## config.mk

```make
export PLATFORM = ihp-sg13g2
export DESIGN_NAME = masked_gf16_inverter_stream
export DESIGN_NICKNAME = d
export VERILOG_FILES = /design/src/rtl/masked_gf16_inverter_stream.sv
export SDC_FILE = /design/constraint.sdc
export NUM_CORES = 1
export LEC_CHECK = 0
export ABC_AREA = 1
export ABC_CLOCK_PERIOD_IN_PS = 1400
export BUFFER_PORTS_ARGS = -buffer_cell sg13g2_buf_4
export CORE_ASPECT_RATIO = 0.8
export CORE_MARGIN = 17
export CORE_UTILIZATION = 30
export DETAILED_ROUTE_END_ITERATION = 10
export PLACE_DENSITY = 0.51
export SLEW_MARGIN = 20
export SYNTH_ARGS = -nofsm -noshare
export SYNTH_HDL_FRONTEND = slang
export SYNTH_SLANG_ARGS = --single-unit
```

## constraint.sdc

```tcl
create_clock -name ClkxCI -period 1.4 [get_ports ClkxCI]
set_input_delay 0.14 -clock ClkxCI [delete_from_list [all_inputs] [get_ports ClkxCI]]
set_output_delay 0.14 -clock ClkxCI [all_outputs]
set_load 0.005 [all_outputs]
```

## src/rtl/masked_gf16_inverter_stream.sv

```systemverilog
// masked_gf16_inverter_stream
//   Domain-oriented-masked (DOM) inverter over GF(2^4), built as the Canright
//   normal-basis tower GF((2^2)^2). It has a valid/ready stream interface.
//   When the output is held, the whole pipeline stalls.
//   Per share the nibble is {A[1:0], B[1:0]}. The inverse is computed as
//     E = sq(N*(A^B)^2 ^ A*B),  out = {B*E, A*E}
//   The squaring in GF(2^2) is a bit swap, so it stays linear per share.
//
// Configuration macro: OUTPUT_REFRESH_EN
//   Adds _RxDI and a third register stage that re-randomises the output
//   shares. This makes the latency 3 and RndUsexSO 3 bits wide.
//
// Ports
//   ClkxCI       clock, rising edge
//   RstxBI       asynchronous reset, active low
//   _XxDI        input shares, share i at [4i+3:4i]
//   InValidxSI   input valid
//   InReadyxSO   input ready (equals the pipeline advance)
//   _Zmul1xDI    fresh masks for E = N(A^B)^2 ^ A*B
//   _Zmul2xDI    fresh masks for A*E
//   _Zmul3xDI    fresh masks for B*E
//   _RxDI        refresh masks (only with OUTPUT_REFRESH_EN)
//   RndUsexSO    per-stage randomness-consumed strobes
//   _QxDO        output shares {B*E, A*E}
//   OutValidxSO  output valid
//   OutReadyxSI  downstream ready
//   OccxSO       number of valid items in flight
module masked_gf16_inverter_stream #(
  parameter int SHARES = 2,
  localparam int ZW = SHARES * (SHARES - 1)
) (
  input  logic                  ClkxCI,
  input  logic                  RstxBI,
  input  logic [4*SHARES-1:0]   _XxDI,
  input  logic                  InValidxSI,
  output logic                  InReadyxSO,
  input  logic [ZW-1:0]         _Zmul1xDI,
  input  logic [ZW-1:0]         _Zmul2xDI,
  input  logic [ZW-1:0]         _Zmul3xDI,
`ifdef OUTPUT_REFRESH_EN
  input  logic [4*(SHARES-1)-1:0] _RxDI,
  output logic [2:0]            RndUsexSO,
`else
  output logic [1:0]            RndUsexSO,
`endif
  output logic [4*SHARES-1:0]   _QxDO,
  output logic                  OutValidxSO,
  input  logic                  OutReadyxSI,
  output logic [1:0]            OccxSO
);

  // GF(2^2) multiply in the normal basis {W^2, W}
  function automatic logic [1:0] gf4Mul(input logic [1:0] x, input logic [1:0] y);
    logic e;
    e = (x[1] ^ x[0]) & (y[1] ^ y[0]);
    return {(x[1] & y[1]) ^ e, (x[0] & y[0]) ^ e};
  endfunction

  function automatic logic [1:0] gf4Sq(input logic [1:0] x);
    return {x[0], x[1]};
  endfunction

  // N * x^2 with N = W^2
  function automatic logic [1:0] gf4SqScl(input logic [1:0] x);
    return {x[1], x[1] ^ x[0]};
  endfunction

  // Each unordered share pair (lo<hi) owns one 2-bit slice of a mask bus
  function automatic int pairIdx(input int lo, input int hi);
    return lo * SHARES - (lo * (lo + 1)) / 2 + (hi - lo - 1);
  endfunction

  logic adv, accept;
  logic v1Q, v2Q;
  logic [SHARES-1:0][1:0] aD, bD, innerD;
  logic [SHARES-1:0][SHARES-1:0][1:0] crossD;
  logic [SHARES-1:0][1:0] s1AQ, s1BQ, s1InnerQ;
  logic [SHARES-1:0][SHARES-1:0][1:0] s1CrossQ;
  logic [SHARES-1:0][1:0] eShare;
  logic [SHARES-1:0][1:0] aeInnerD, beInnerD, aeInnerQ, beInnerQ;
  logic [SHARES-1:0][SHARES-1:0][1:0] aeCrossD, beCrossD, aeCrossQ, beCrossQ;
  logic [4*SHARES-1:0] qComp;

  assign adv        = ~OutValidxSO | OutReadyxSI;
  assign accept     = InValidxSI & adv;
  assign InReadyxSO = adv;

  // Stage-1 inputs: split the shares, and form the inner term
  // N(A_i^B_i)^2 ^ A_i*B_i plus the masked cross products A_i*B_j.
  // Diagonal cross entries stay zero so the compression can XOR whole rows.
  always_comb begin
    aD     = '0;
    bD     = '0;
    innerD = '0;
    crossD = '0;
    for (int i = 0; i < SHARES; i++) begin
      aD[i] = _XxDI[4*i+2 +: 2];
      bD[i] = _XxDI[4*i +: 2];
    end
    for (int i = 0; i < SHARES; i++) begin
      innerD[i] = gf4SqScl(aD[i] ^ bD[i]) ^ gf4Mul(aD[i], bD[i]);
      for (int j = 0; j < SHARES; j++) begin
        if (i < j)
          crossD[i][j] = gf4Mul(aD[i], bD[j]) ^ _Zmul1xDI[2*pairIdx(i, j) +: 2];
        else if (i > j)
          crossD[i][j] = gf4Mul(aD[i], bD[j]) ^ _Zmul1xDI[2*pairIdx(j, i) +: 2];
      end
    end
  end

  // Stage-2 inputs: compress E per domain from registered terms only.
  // Invert it by squaring, then build the DOM terms of A*E and B*E.
  always_comb begin
    eShare   = '0;
    aeInnerD = '0;
    beInnerD = '0;
    aeCrossD = '0;
    beCrossD = '0;
    for (int i = 0; i < SHARES; i++) begin
      logic [1:0] theta;
      theta = s1InnerQ[i];
      for (int j = 0; j < SHARES; j++)
        theta = theta ^ s1CrossQ[i][j];
      eShare[i] = gf4Sq(theta);
    end
    for (int i = 0; i < SHARES; i++) begin
      aeInnerD[i] = gf4Mul(s1AQ[i], eShare[i]);
      beInnerD[i] = gf4Mul(s1BQ[i], eShare[i]);
      for (int j = 0; j < SHARES; j++) begin
        if (i < j) begin
          aeCrossD[i][j] = gf4Mul(s1AQ[i], eShare[j]) ^ _Zmul2xDI[2*pairIdx(i, j) +: 2];
          beCrossD[i][j] = gf4Mul(s1BQ[i], eShare[j]) ^ _Zmul3xDI[2*pairIdx(i, j) +: 2];
        end else if (i > j) begin
          aeCrossD[i][j] = gf4Mul(s1AQ[i], eShare[j]) ^ _Zmul2xDI[2*pairIdx(j, i) +: 2];
          beCrossD[i][j] = gf4Mul(s1BQ[i], eShare[j]) ^ _Zmul3xDI[2*pairIdx(j, i) +: 2];
        end
      end
    end
  end

  // Per-domain compression of the stage-2 registers into output shares.
  // The B*E product goes in the high half of each share nibble.
  always_comb begin
    qComp = '0;
    for (int i = 0; i < SHARES; i++) begin
      logic [1:0] qa, qb;
      qa = aeInnerQ[i];
      qb = beInnerQ[i];
      for (int j = 0; j < SHARES; j++) begin
        qa = qa ^ aeCrossQ[i][j];
        qb = qb ^ beCrossQ[i][j];
      end
      qComp[4*i +: 4] = {qb, qa};
    end
  end

  // The valid flags shift only on advance. Data registers load only when
  // their stage's randomness strobe fires, so a bubble never consumes masks.
  always_ff @(posedge ClkxCI or negedge RstxBI) begin
    if (!RstxBI) begin
      v1Q      <= 1'b0;
      v2Q      <= 1'b0;
      s1AQ     <= '0;
      s1BQ     <= '0;
      s1InnerQ <= '0;
      s1CrossQ <= '0;
      aeInnerQ <= '0;
      beInnerQ <= '0;
      aeCrossQ <= '0;
      beCrossQ <= '0;
    end else if (adv) begin
      v1Q <= accept;
      v2Q <= v1Q;
      if (accept) begin
        s1AQ     <= aD;
        s1BQ     <= bD;
        s1InnerQ <= innerD;
        s1CrossQ <= crossD;
      end
      if (v1Q) begin
        aeInnerQ <= aeInnerD;
        beInnerQ <= beInnerD;
        aeCrossQ <= aeCrossD;
        beCrossQ <= beCrossD;
      end
    end
  end

`ifdef OUTPUT_REFRESH_EN
  logic v3Q;
  logic [4*SHARES-1:0] qRefD, qRefQ;

  // Ring refresh: R[i] is added to shares i and i+1, so it cancels in the
  // XOR of all shares. The two end shares see only one R term.
  always_comb begin
    qRefD = qComp;
    for (int i = 0; i < SHARES - 1; i++) begin
      qRefD[4*i +: 4]     = qRefD[4*i +: 4] ^ _RxDI[4*i +: 4];
      qRefD[4*(i+1) +: 4] = qRefD[4*(i+1) +: 4] ^ _RxDI[4*i +: 4];
    end
  end

  // Output refresh register. It follows the same advance/strobe rule.
  always_ff @(posedge ClkxCI or negedge RstxBI) begin
    if (!RstxBI) begin
      v3Q   <= 1'b0;
      qRefQ <= '0;
    end else if (adv) begin
      v3Q <= v2Q;
      if (v2Q)
        qRefQ <= qRefD;
    end
  end

  assign OutValidxSO = v3Q;
  assign _QxDO       = qRefQ;
  assign RndUsexSO   = {adv & v2Q, adv & v1Q, accept};
  assign OccxSO      = {1'b0, v1Q} + {1'b0, v2Q} + {1'b0, v3Q};
`else
  assign OutValidxSO = v2Q;
  assign _QxDO       = qComp;
  assign RndUsexSO   = {adv & v1Q, accept};
  assign OccxSO      = {1'b0, v1Q} + {1'b0, v2Q};
`endif

endmodule

```

# After elaboration in Yosys (flattened, before gate mapping)
# Cells that the tools add are included.
[totals]
register_bits = 34
word_cells = 113
[classes]
n_bitwise = 92
reduce_logical = 2
n_addsub = 1
[op_table]
columns = ["cell", "n"]
rows = [
  ["$and A1 B1 Y1", 38],
  ["$xor A1 B1 Y1", 36],
  ["$xor A2 B2 Y2", 16],
  ["$reduce_and A2 Y1", 2],
  ["$add A1 B1 Y2", 1],
  ["$not A1 Y1", 1],
  ["$or A1 B1 Y1", 1],
]

# Longest topological paths before layout
# Gate-level depths: netlist (run 1).
[depth]
word_depth = 5
mapped_depth = 7
depth_no_buf = 7

# Worst setup path before layout (run 1)
# Ideal clock, no wire load.
[synth_timing]
path_type = "register to register"
startpoint = "register s1InnerQ[1] (netlist bit)"
endpoint = "register beInnerQ[0] (netlist bit)"
t_required_ns = 1.272
n_path_buf = 0
period_less_slack_ns = 0.965
slack_ns = 0.435
stages_incl_launch_ff = 8
arrival_time_ns = 0.837
cell_sequence = "dfrbpq_1 -> xor2_1 -> nand2_2 -> nand2_2 -> nand2_1 -> nand2_1 -> nand2_1 -> o21ai_1"
[synth_between]
elab_chain_cells = 4
[synth_rtl]
columns = ["item", "line", "source"]
rows = [
  ["start, declared", "77", "logic [SHARES-1:0][1:0] s1AQ, s1BQ, s1InnerQ;"],
  ["start signal, assigned", "177", "s1InnerQ <= innerD;"],
  ["$xor A2 B2 Y2 *", "123", "theta = theta ^ s1CrossQ[i][j];"],
  ["$xor A1 B1 Y1", "55", "e = (x[1] ^ x[0]) & (y[1] ^ y[0]);"],
  ["$and A1 B1 Y1", "55", ""],
  ["$xor A1 B1 Y1 *", "56", "return {(x[1] & y[1]) ^ e, (x[0] & y[0]) ^ e};"],
  ["end signal, assigned", "182", "beInnerQ <= beInnerD;"],
  ["end, declared", "80", "logic [SHARES-1:0][1:0] aeInnerD, beInnerD, aeInnerQ, beInnerQ;"],
]
# Every way passes the cells marked *; elsewhere a longest branch is shown, timed or not.
# A chain may end at the register's enable or synchronous reset.

# Worst setup path after layout (run 1)
[layout_timing]
startpoint = "register v2Q (netlist: OutValidxSO)"
endpoint = "output port RndUsexSO[0]"
[layout_between]
elab_chain_cells = 3
[layout_rtl]
columns = ["item", "line", "source"]
rows = [
  ["start, declared", "74", "logic v1Q, v2Q;"],
  ["start signal, assigned", "173", "v2Q <= v1Q;"],
  ["$not A1 Y1", "84", "assign adv = ~OutValidxSO | OutReadyxSI;"],
  ["$or A1 B1 Y1", "84", ""],
  ["$and A1 B1 Y1", "85", "assign accept = InValidxSI & adv;"],
  ["end, declared", "44", "output logic [1:0] RndUsexSO,"],
]
# Every way passes these cells.

==> results.json, run 1 <==
{
  "setup_viol": 0,
  "wl_per_cell_um": 22.70,
  "drive_gt1_share_pct": 16.02,
  "p_switching_mw": 1.156,
  "clockRootBuffer": "buf_4",
  "io_pins": 32,
  "port_buffers": 31,
  "yosysWarnings": 1,
  "finalSetupTns_ps": 0,
  "initial_core_util_pct": 31.22,
  "synth_common_cells": "nand2_1, inv_1, dfrbpq_1",
  "syn2layout_area_growth_pct": 17.00,
  "worstSetupStartpointType": "flop",
  "vdd_drop_max_mv": 16.11,
  "pwr-share-clk_pct": 13.5,
  "crit_type": "flop to output port",
  "diodes": 0,
  "yosysTopAreaCell": "dfrbpq_1",
  "overflow": 0,
  "antenna_found_initial": 0,
  "max_stage_delay_ps": 210,
  "min_path_type": "primary input to flop",
  "combPwrFrac_pct": 36.7,
  "synth_top_flop_cell": "dfrbpq_1",
  "cts_made_buffers": 9,
  "synth.most_common_cell": "nand2_1",
  "dr.pass1.iters": 4,
  "status": "finished, final reports clean",
  "routed-via-count": 2099,
  "cp_max_fo": 8,
  "drv_slew": 0,
  "synth_area_per_cell_um2": 12.86,
  "crit_required_ps": 1260,
  "period_share_pct": 89.12,
  "fp.coreArea_um2": 13470,
  "cts_tree": "built",
  "wirelength_mm": 8.785,
  "fp.dieH_um": 139.9,
  "cpMaxStageDelayCell": "dfrbpq_1",
  "rsz0062_at_grt": "false",
  "arrival_ps": 1110,
  "syn_nets": 345,
  "fmax_ghz": 0.8015,
  "worst_pin_slew_ps": 229.5,
  "grtUsageTotal_pct": 5.364,
  "dp_hpwl_mm": 7.002,
  "fillers": 924,
  "crit_chain": "nand2b_1 -> nand2_2 -> inv_1 -> buf_1 -> buf_4",
  "std_cell_rows": 27,
  "grt_pass1_vias": 2262,
  "die_area_um2": 23280,
  "n_tap_cell": 0,
  "hold_viol": 0,
  "cts_sinks": 34,
  "yosysSeqAreaShare_pct": 39.60,
  "final.min_clock_period_ps": 1248,
  "num-nets-final": 401,
  "max_slew_margin_pct": 90.85,
  "ys_ff_latch": 34,
  "grt_pass1_wl_mm": 13.98,
  "synth_area_leaders": "dfrbpq_1, nand2_1, xnor2_1",
  "drc_errors": 0,
  "p_int_mw": 2.624,
  "drv_cap": 0,
  "gp_congestion": 0.4846,
  "ctsLongestPathBuffers": 2,
  "cellPowerDensity_nw_per_um2": 768.4,
  "syn-cell-area_um2": 4206,
  "synth.top_cell.area_share_pct": 39.60,
  "skew_ps": 8.478,
  "route.antenna.remaining_nets": 0,
  "cts.reportedPaths.clkPinSlew_ps": 40,
  "drt_iter0_drc": 95,
  "stdcell_area_um2": 4921,
  "synthCells": 327,
  "power.switching_fraction_pct": 30.57,
  "grt_max_degree": 9,
  "clock_latency_ps": 230,
  "drv_fanout": 0,
  "post_dp_cell_area_um2": 4743,
  "crit_path_end_kind": "output port",
  "synth_cell_types": 18,
  "cts_htree_levels": 3,
  "p_seq_share_pct": 49.8,
  "chipWidth_um": 166.4,
  "viasPerCell": 5.424,
  "leakage_nw": 549.1
}
[cell families (layout without fill, tap and decap cells)]
kind of cell | Yosys count | in the layout | share of synthesized area (%)
compound gates | 36 | 36 | 7.892
xor+xnor | 36 | 36 | 12.42
buf+inv | 43 | 103 | 5.954
flops | 34 | 34 | 39.60
simple gates | 178 | 178 | 34.13
[critical path: cells and delay by family (launching register included)]
family        cells  cell delay (ps)
flops             1              210
buf+inv           3              370
simple gates      2              300
[worst paths after layout]
kind | slack, ps | startpoint | to | cells past startpoint
max | 150 | OutValidxSO | RndUsexSO[0] | 5
min | 110 | _XxDI[5] | s1BQ[3] | 3
max reg2reg | 270 | OutValidxSO | aeCrossQ[3] | 6
min reg2reg | 300 | beCrossQ[3] | beCrossQ[3] | 2
max in group asynchronous | 970 | RstxBI | s1CrossQ[4] | 2
min in group asynchronous | 130 | RstxBI | s1BQ[3] | 1
[routing by layer]
metal   track usage (%)  vias to the layer above  part of all wire (%)  routed length [um]
Metal5                0                        -                     0                   0
Metal3            9.740                       12                    50                4434
Metal4                0                        0                  0.79                  69
Metal2            11.96                      917                    49                4282
Metal1                -                     1170                     -                   -
[through the flow]
step           utilization [%]  hold WS (ps)  total power [mW]  worst slack (ps)  std cells
2_1_floorplan                -         237.0             2.670             435.4        327
3_3_place_gp             35.21         294.0             3.303             135.0        370
3_5_place_dp             35.21         291.4             3.301             141.6        370
4_1_cts                  36.42         107.2             3.824             109.6        385
5_1_grt                  36.53         120.0             4.042             5.322        387
6_report                 36.53         114.7             3.781             152.3        387
[power groups by stage]
stage | combinational (mW) | clock [mW] | sequential [mW]
2_1_floorplan | 0.820 | 0 | 1.85
3_3_place_gp | 1.40 | 0 | 1.90
3_5_place_dp | 1.40 | 0 | 1.90
4_1_cts | 1.41 | 0.526 | 1.89
5_1_grt | 1.56 | 0.569 | 1.92
6_report | 1.39 | 0.509 | 1.88
[timing repair]
item,CTS,global route
setup endpoints to repair,0,1
setup buffers,0,2
resized for setup,0,0
hold buffers,0,0
[layout make-up]
type / instances / area, um2 / area share, %
Clock buffer: 9 / 130.6 / 2.655
Clock inverter: 6 / 32.66 / 0.6637
Inverter: 36 / 197.8 / 4.019
Multi-Input combinational cell: 250 / 2290 / 46.53
Sequential cell: 34 / 1666 / 33.85
Timing Repair Buffer: 52 / 604.2 / 12.28
[sequential cells by signal, indices dropped and copies added (netlist names)]
| signal | cells |
|---|---|
| aeCrossQ | 4 |
| aeInnerQ | 4 |
| beCrossQ | 4 |
| beInnerQ | 4 |
| s1AQ | 4 |
| s1BQ | 4 |
| s1CrossQ | 4 |
| s1InnerQ | 4 |
| OutValidxSO | 1 |
| v1Q | 1 |
[placed cells by master, fill, tap and decap left out]
cell type and n:
nand2b_1 3, buf_1 20, o21ai_1 16, xnor2_1 20
inv_2 1, xor2_1 16, buf_4 40, nor3_1 11
nand2_2 20, nor4_1 1, nand2_1 96, inv_1 41
nor2_1 24, dfrbpq_1 34, a21oi_1 17, nor2b_1 2
a22oi_1 3, buf_2 1, nand3_1 21
(Power assumes the default switching activity.)
==> run 2, diff against run 1 <==
--- a/config.mk
+++ b/config.mk
@@ -7,12 +7,13 @@
 export LEC_CHECK = 0
 export ABC_AREA = 1
 export ABC_CLOCK_PERIOD_IN_PS = 1400
-export BUFFER_PORTS_ARGS = -buffer_cell sg13g2_buf_4
+export BUFFER_PORTS_ARGS = -buffer_cell sg13g2_buf_2
 export CORE_ASPECT_RATIO = 0.8
 export CORE_MARGIN = 17
-export CORE_UTILIZATION = 30
+export CORE_UTILIZATION = 59
 export DETAILED_ROUTE_END_ITERATION = 10
-export PLACE_DENSITY = 0.51
+export MAX_ROUTING_LAYER = Metal4
+export PLACE_DENSITY = 0.86
 export SLEW_MARGIN = 20
 export SYNTH_ARGS = -nofsm -noshare
 export SYNTH_HDL_FRONTEND = slang
==> run 2 against run 1 <==
  * Sequential share of layout area rose by 1.2 points
  * Largest power group unchanged
  * Cell area fell by 3.4%
  * First-iteration DRC count fell by 8.4%
  * Routed wire length fell by 11%
  * Global-route usage rose by 5.9 points
==> results.json, run 2 (synthesis gave the netlist of run 1 again) <==
{
  "chipWidth_um": 128.4,
  "crit_path_end_kind": "flop",
  "power.total_mw": 3.623,
  "setup.worst_path.start": "s1InnerQ[0]",
  "fillers": 325,
  "worst-path-buf-inv": 0,
  "viasPerCell": 5.630,
  "crit_chain": "xor2_1 -> nand2_2 -> nand2_2 -> nand2_2 -> nand2_1 -> nand3_1 -> nand2_1",
  "layout_common_cells": "nand2_1, inv_1, dfrbpq_1",
  "drv_fanout": 0,
  "cts.reportedPaths.clkPinSlew_ps": 40,
  "finalSetupTns_ps": 0,
  "period_share_pct": 87.23,
  "cpMaxStageDelayCell": "xor2_1",
  "io_pins": 32,
  "hold_viol": 0,
  "crit_required_ps": 1500,
  "crit_type": "flop to flop",
  "grtUsageTotal_pct": 11.29,
  "diodes": 0,
  "fp.coreArea_um2": 6757,
  "drv_slew": 0,
  "clock_latency_ps": 220,
  "drc_errors": 0,
  "drt_iter0_drc": 87,
  "wl_metal3_mm": 3.727,
  "instances_no_fill": 387,
  "grt_pass1_wl_mm": 13.10,
  "final.min_clock_period_ps": 1221,
  "worstSetupStartpointType": "flop",
  "dr.pass1.iters": 4,
  "setup_viol": 0,
  "fmax_ghz": 0.8188,
  "std_cell_rows": 19,
  "post_dp_cell_area_um2": 4552,
  "rr_worst_depth": 7,
  "clockRootBuffer": "buf_4",
  "port_buffers": 31,
  "cellPowerDensity_nw_per_um2": 762.5,
  "initial_core_util_pct": 62.24,
  "num-nets-final": 401,
  "r2r-start": "s1InnerQ[0]",
  "vdd_drop_max_mv": 7.667,
  "drive_gt1_share_pct": 16.02,
  "dp_hpwl_mm": 6.274,
  "wirelength_mm": 7.837,
  "stdcell_area_um2": 4752,
  "leakage_nw": 153.0,
  "final_util_pct": 70.33,
  "max_slew_margin_pct": 85.00,
  "cp_max_fo": 7,
  "cts_made_buffers": 9,
  "max_stage_delay_ps": 350,
  "skew_ps": 4.475,
  "cts_hold_buf": 0,
  "grt_pass1_vias": 2274,
  "overflow": 0,
  "grt_max_degree": 9,
  "ctsLongestPathBuffers": 2,
  "min_from": "InValidxSI",
  "path_depth": 7,
  "route.antenna.remaining_nets": 0,
  "drv_cap": 0,
  "cts_sinks": 34,
  "pre_cts_slack_ps": 226.0,
  "die_area_um2": 14060,
  "cts_htree_levels": 3,
  "rsz0062_at_grt": "false",
  "syn2layout_area_growth_pct": 12.99,
  "setup_ws_ps": 178.8,
  "n_tap_cell": 0,
  "wl_per_cell_um": 20.25,
  "min_path_type": "primary input to flop",
  "numPlacedInstances": 367,
  "gp_congestion": 0.6386,
  "whs_ps": 143.6,
  "worst_pin_slew_ps": 376.0,
  "top_layer_used": "Metal4",
  "metal2Wirelength_mm": 3.915,
  "cts_tree": "built",
  "cp_top_family": "simple AND/OR/NAND/NOR gates",
  "arrival_ps": 1320,
  "routed-via-count": 2179,
  "fp.dieH_um": 109.5,
  "crit_path_frequent_cell": "nand2_2",
  "status": "finished, final reports clean",
  "antenna_found_initial": 0,
  "min_path_cells": 3,
  "route.metal4.wl_um": 194,
  "mostFrequentLayoutCell": "nand2_1"
}
run 2: changes by cell type in the layout (fill, tap and decap cells not counted):
cell / previous run / this run
buf_2: 1 / 32
buf_4: 40 / 9
run 2: layout make-up:
type / instances / area (um2) / area share [%]
clock inverters: 6 / 32.66 / 0.6873
clock buffers: 9 / 130.6 / 2.749
inverters: 36 / 197.8 / 4.162
multi-input cells: 250 / 2290 / 48.19
repair buffers: 52 / 435.5 / 9.164
flip-flops and latches: 34 / 1666 / 35.05
run 2: path summary, 6_finish.rpt:
| path | to | slack [ps] |
|---|---|---|
| max | beCrossQ[5] | 180 |
| max in group asynchronous | beCrossQ[4] | 950 |
| min | s1AQ[0] | 140 |
| max reg2reg | beCrossQ[5] | 180 |
| min in group asynchronous | aeInnerQ[1] | 160 |
| min reg2reg | beCrossQ[3] | 300 |
run 2: routing by layer:
layer / track usage, % / vias to the layer above
Metal3: 14.30 / 36
Metal2: 18.66 / 972
Metal5: - / -
Metal4: 0.1625 / 0
Metal1: - / 1171
run 2: worst min-delay path: cells and delay by family:
family          cells  cell delay (ps)
simple gates        1               70
buf+inv             1               60
compound gates      1               60
run 2: report_power, final:
part	internal (mW)	total (mW)	switching, mW
Sequential	1.71	1.89	0.171
Clock	0.248	0.480	0.232
Combinational	0.545	1.26	0.713
run 2: what timing repair did:
action | in CTS | in global routing
setup buffers | 0 | 5
gates resized for setup | 0 | 0
setup endpoints to repair | 0 | 1
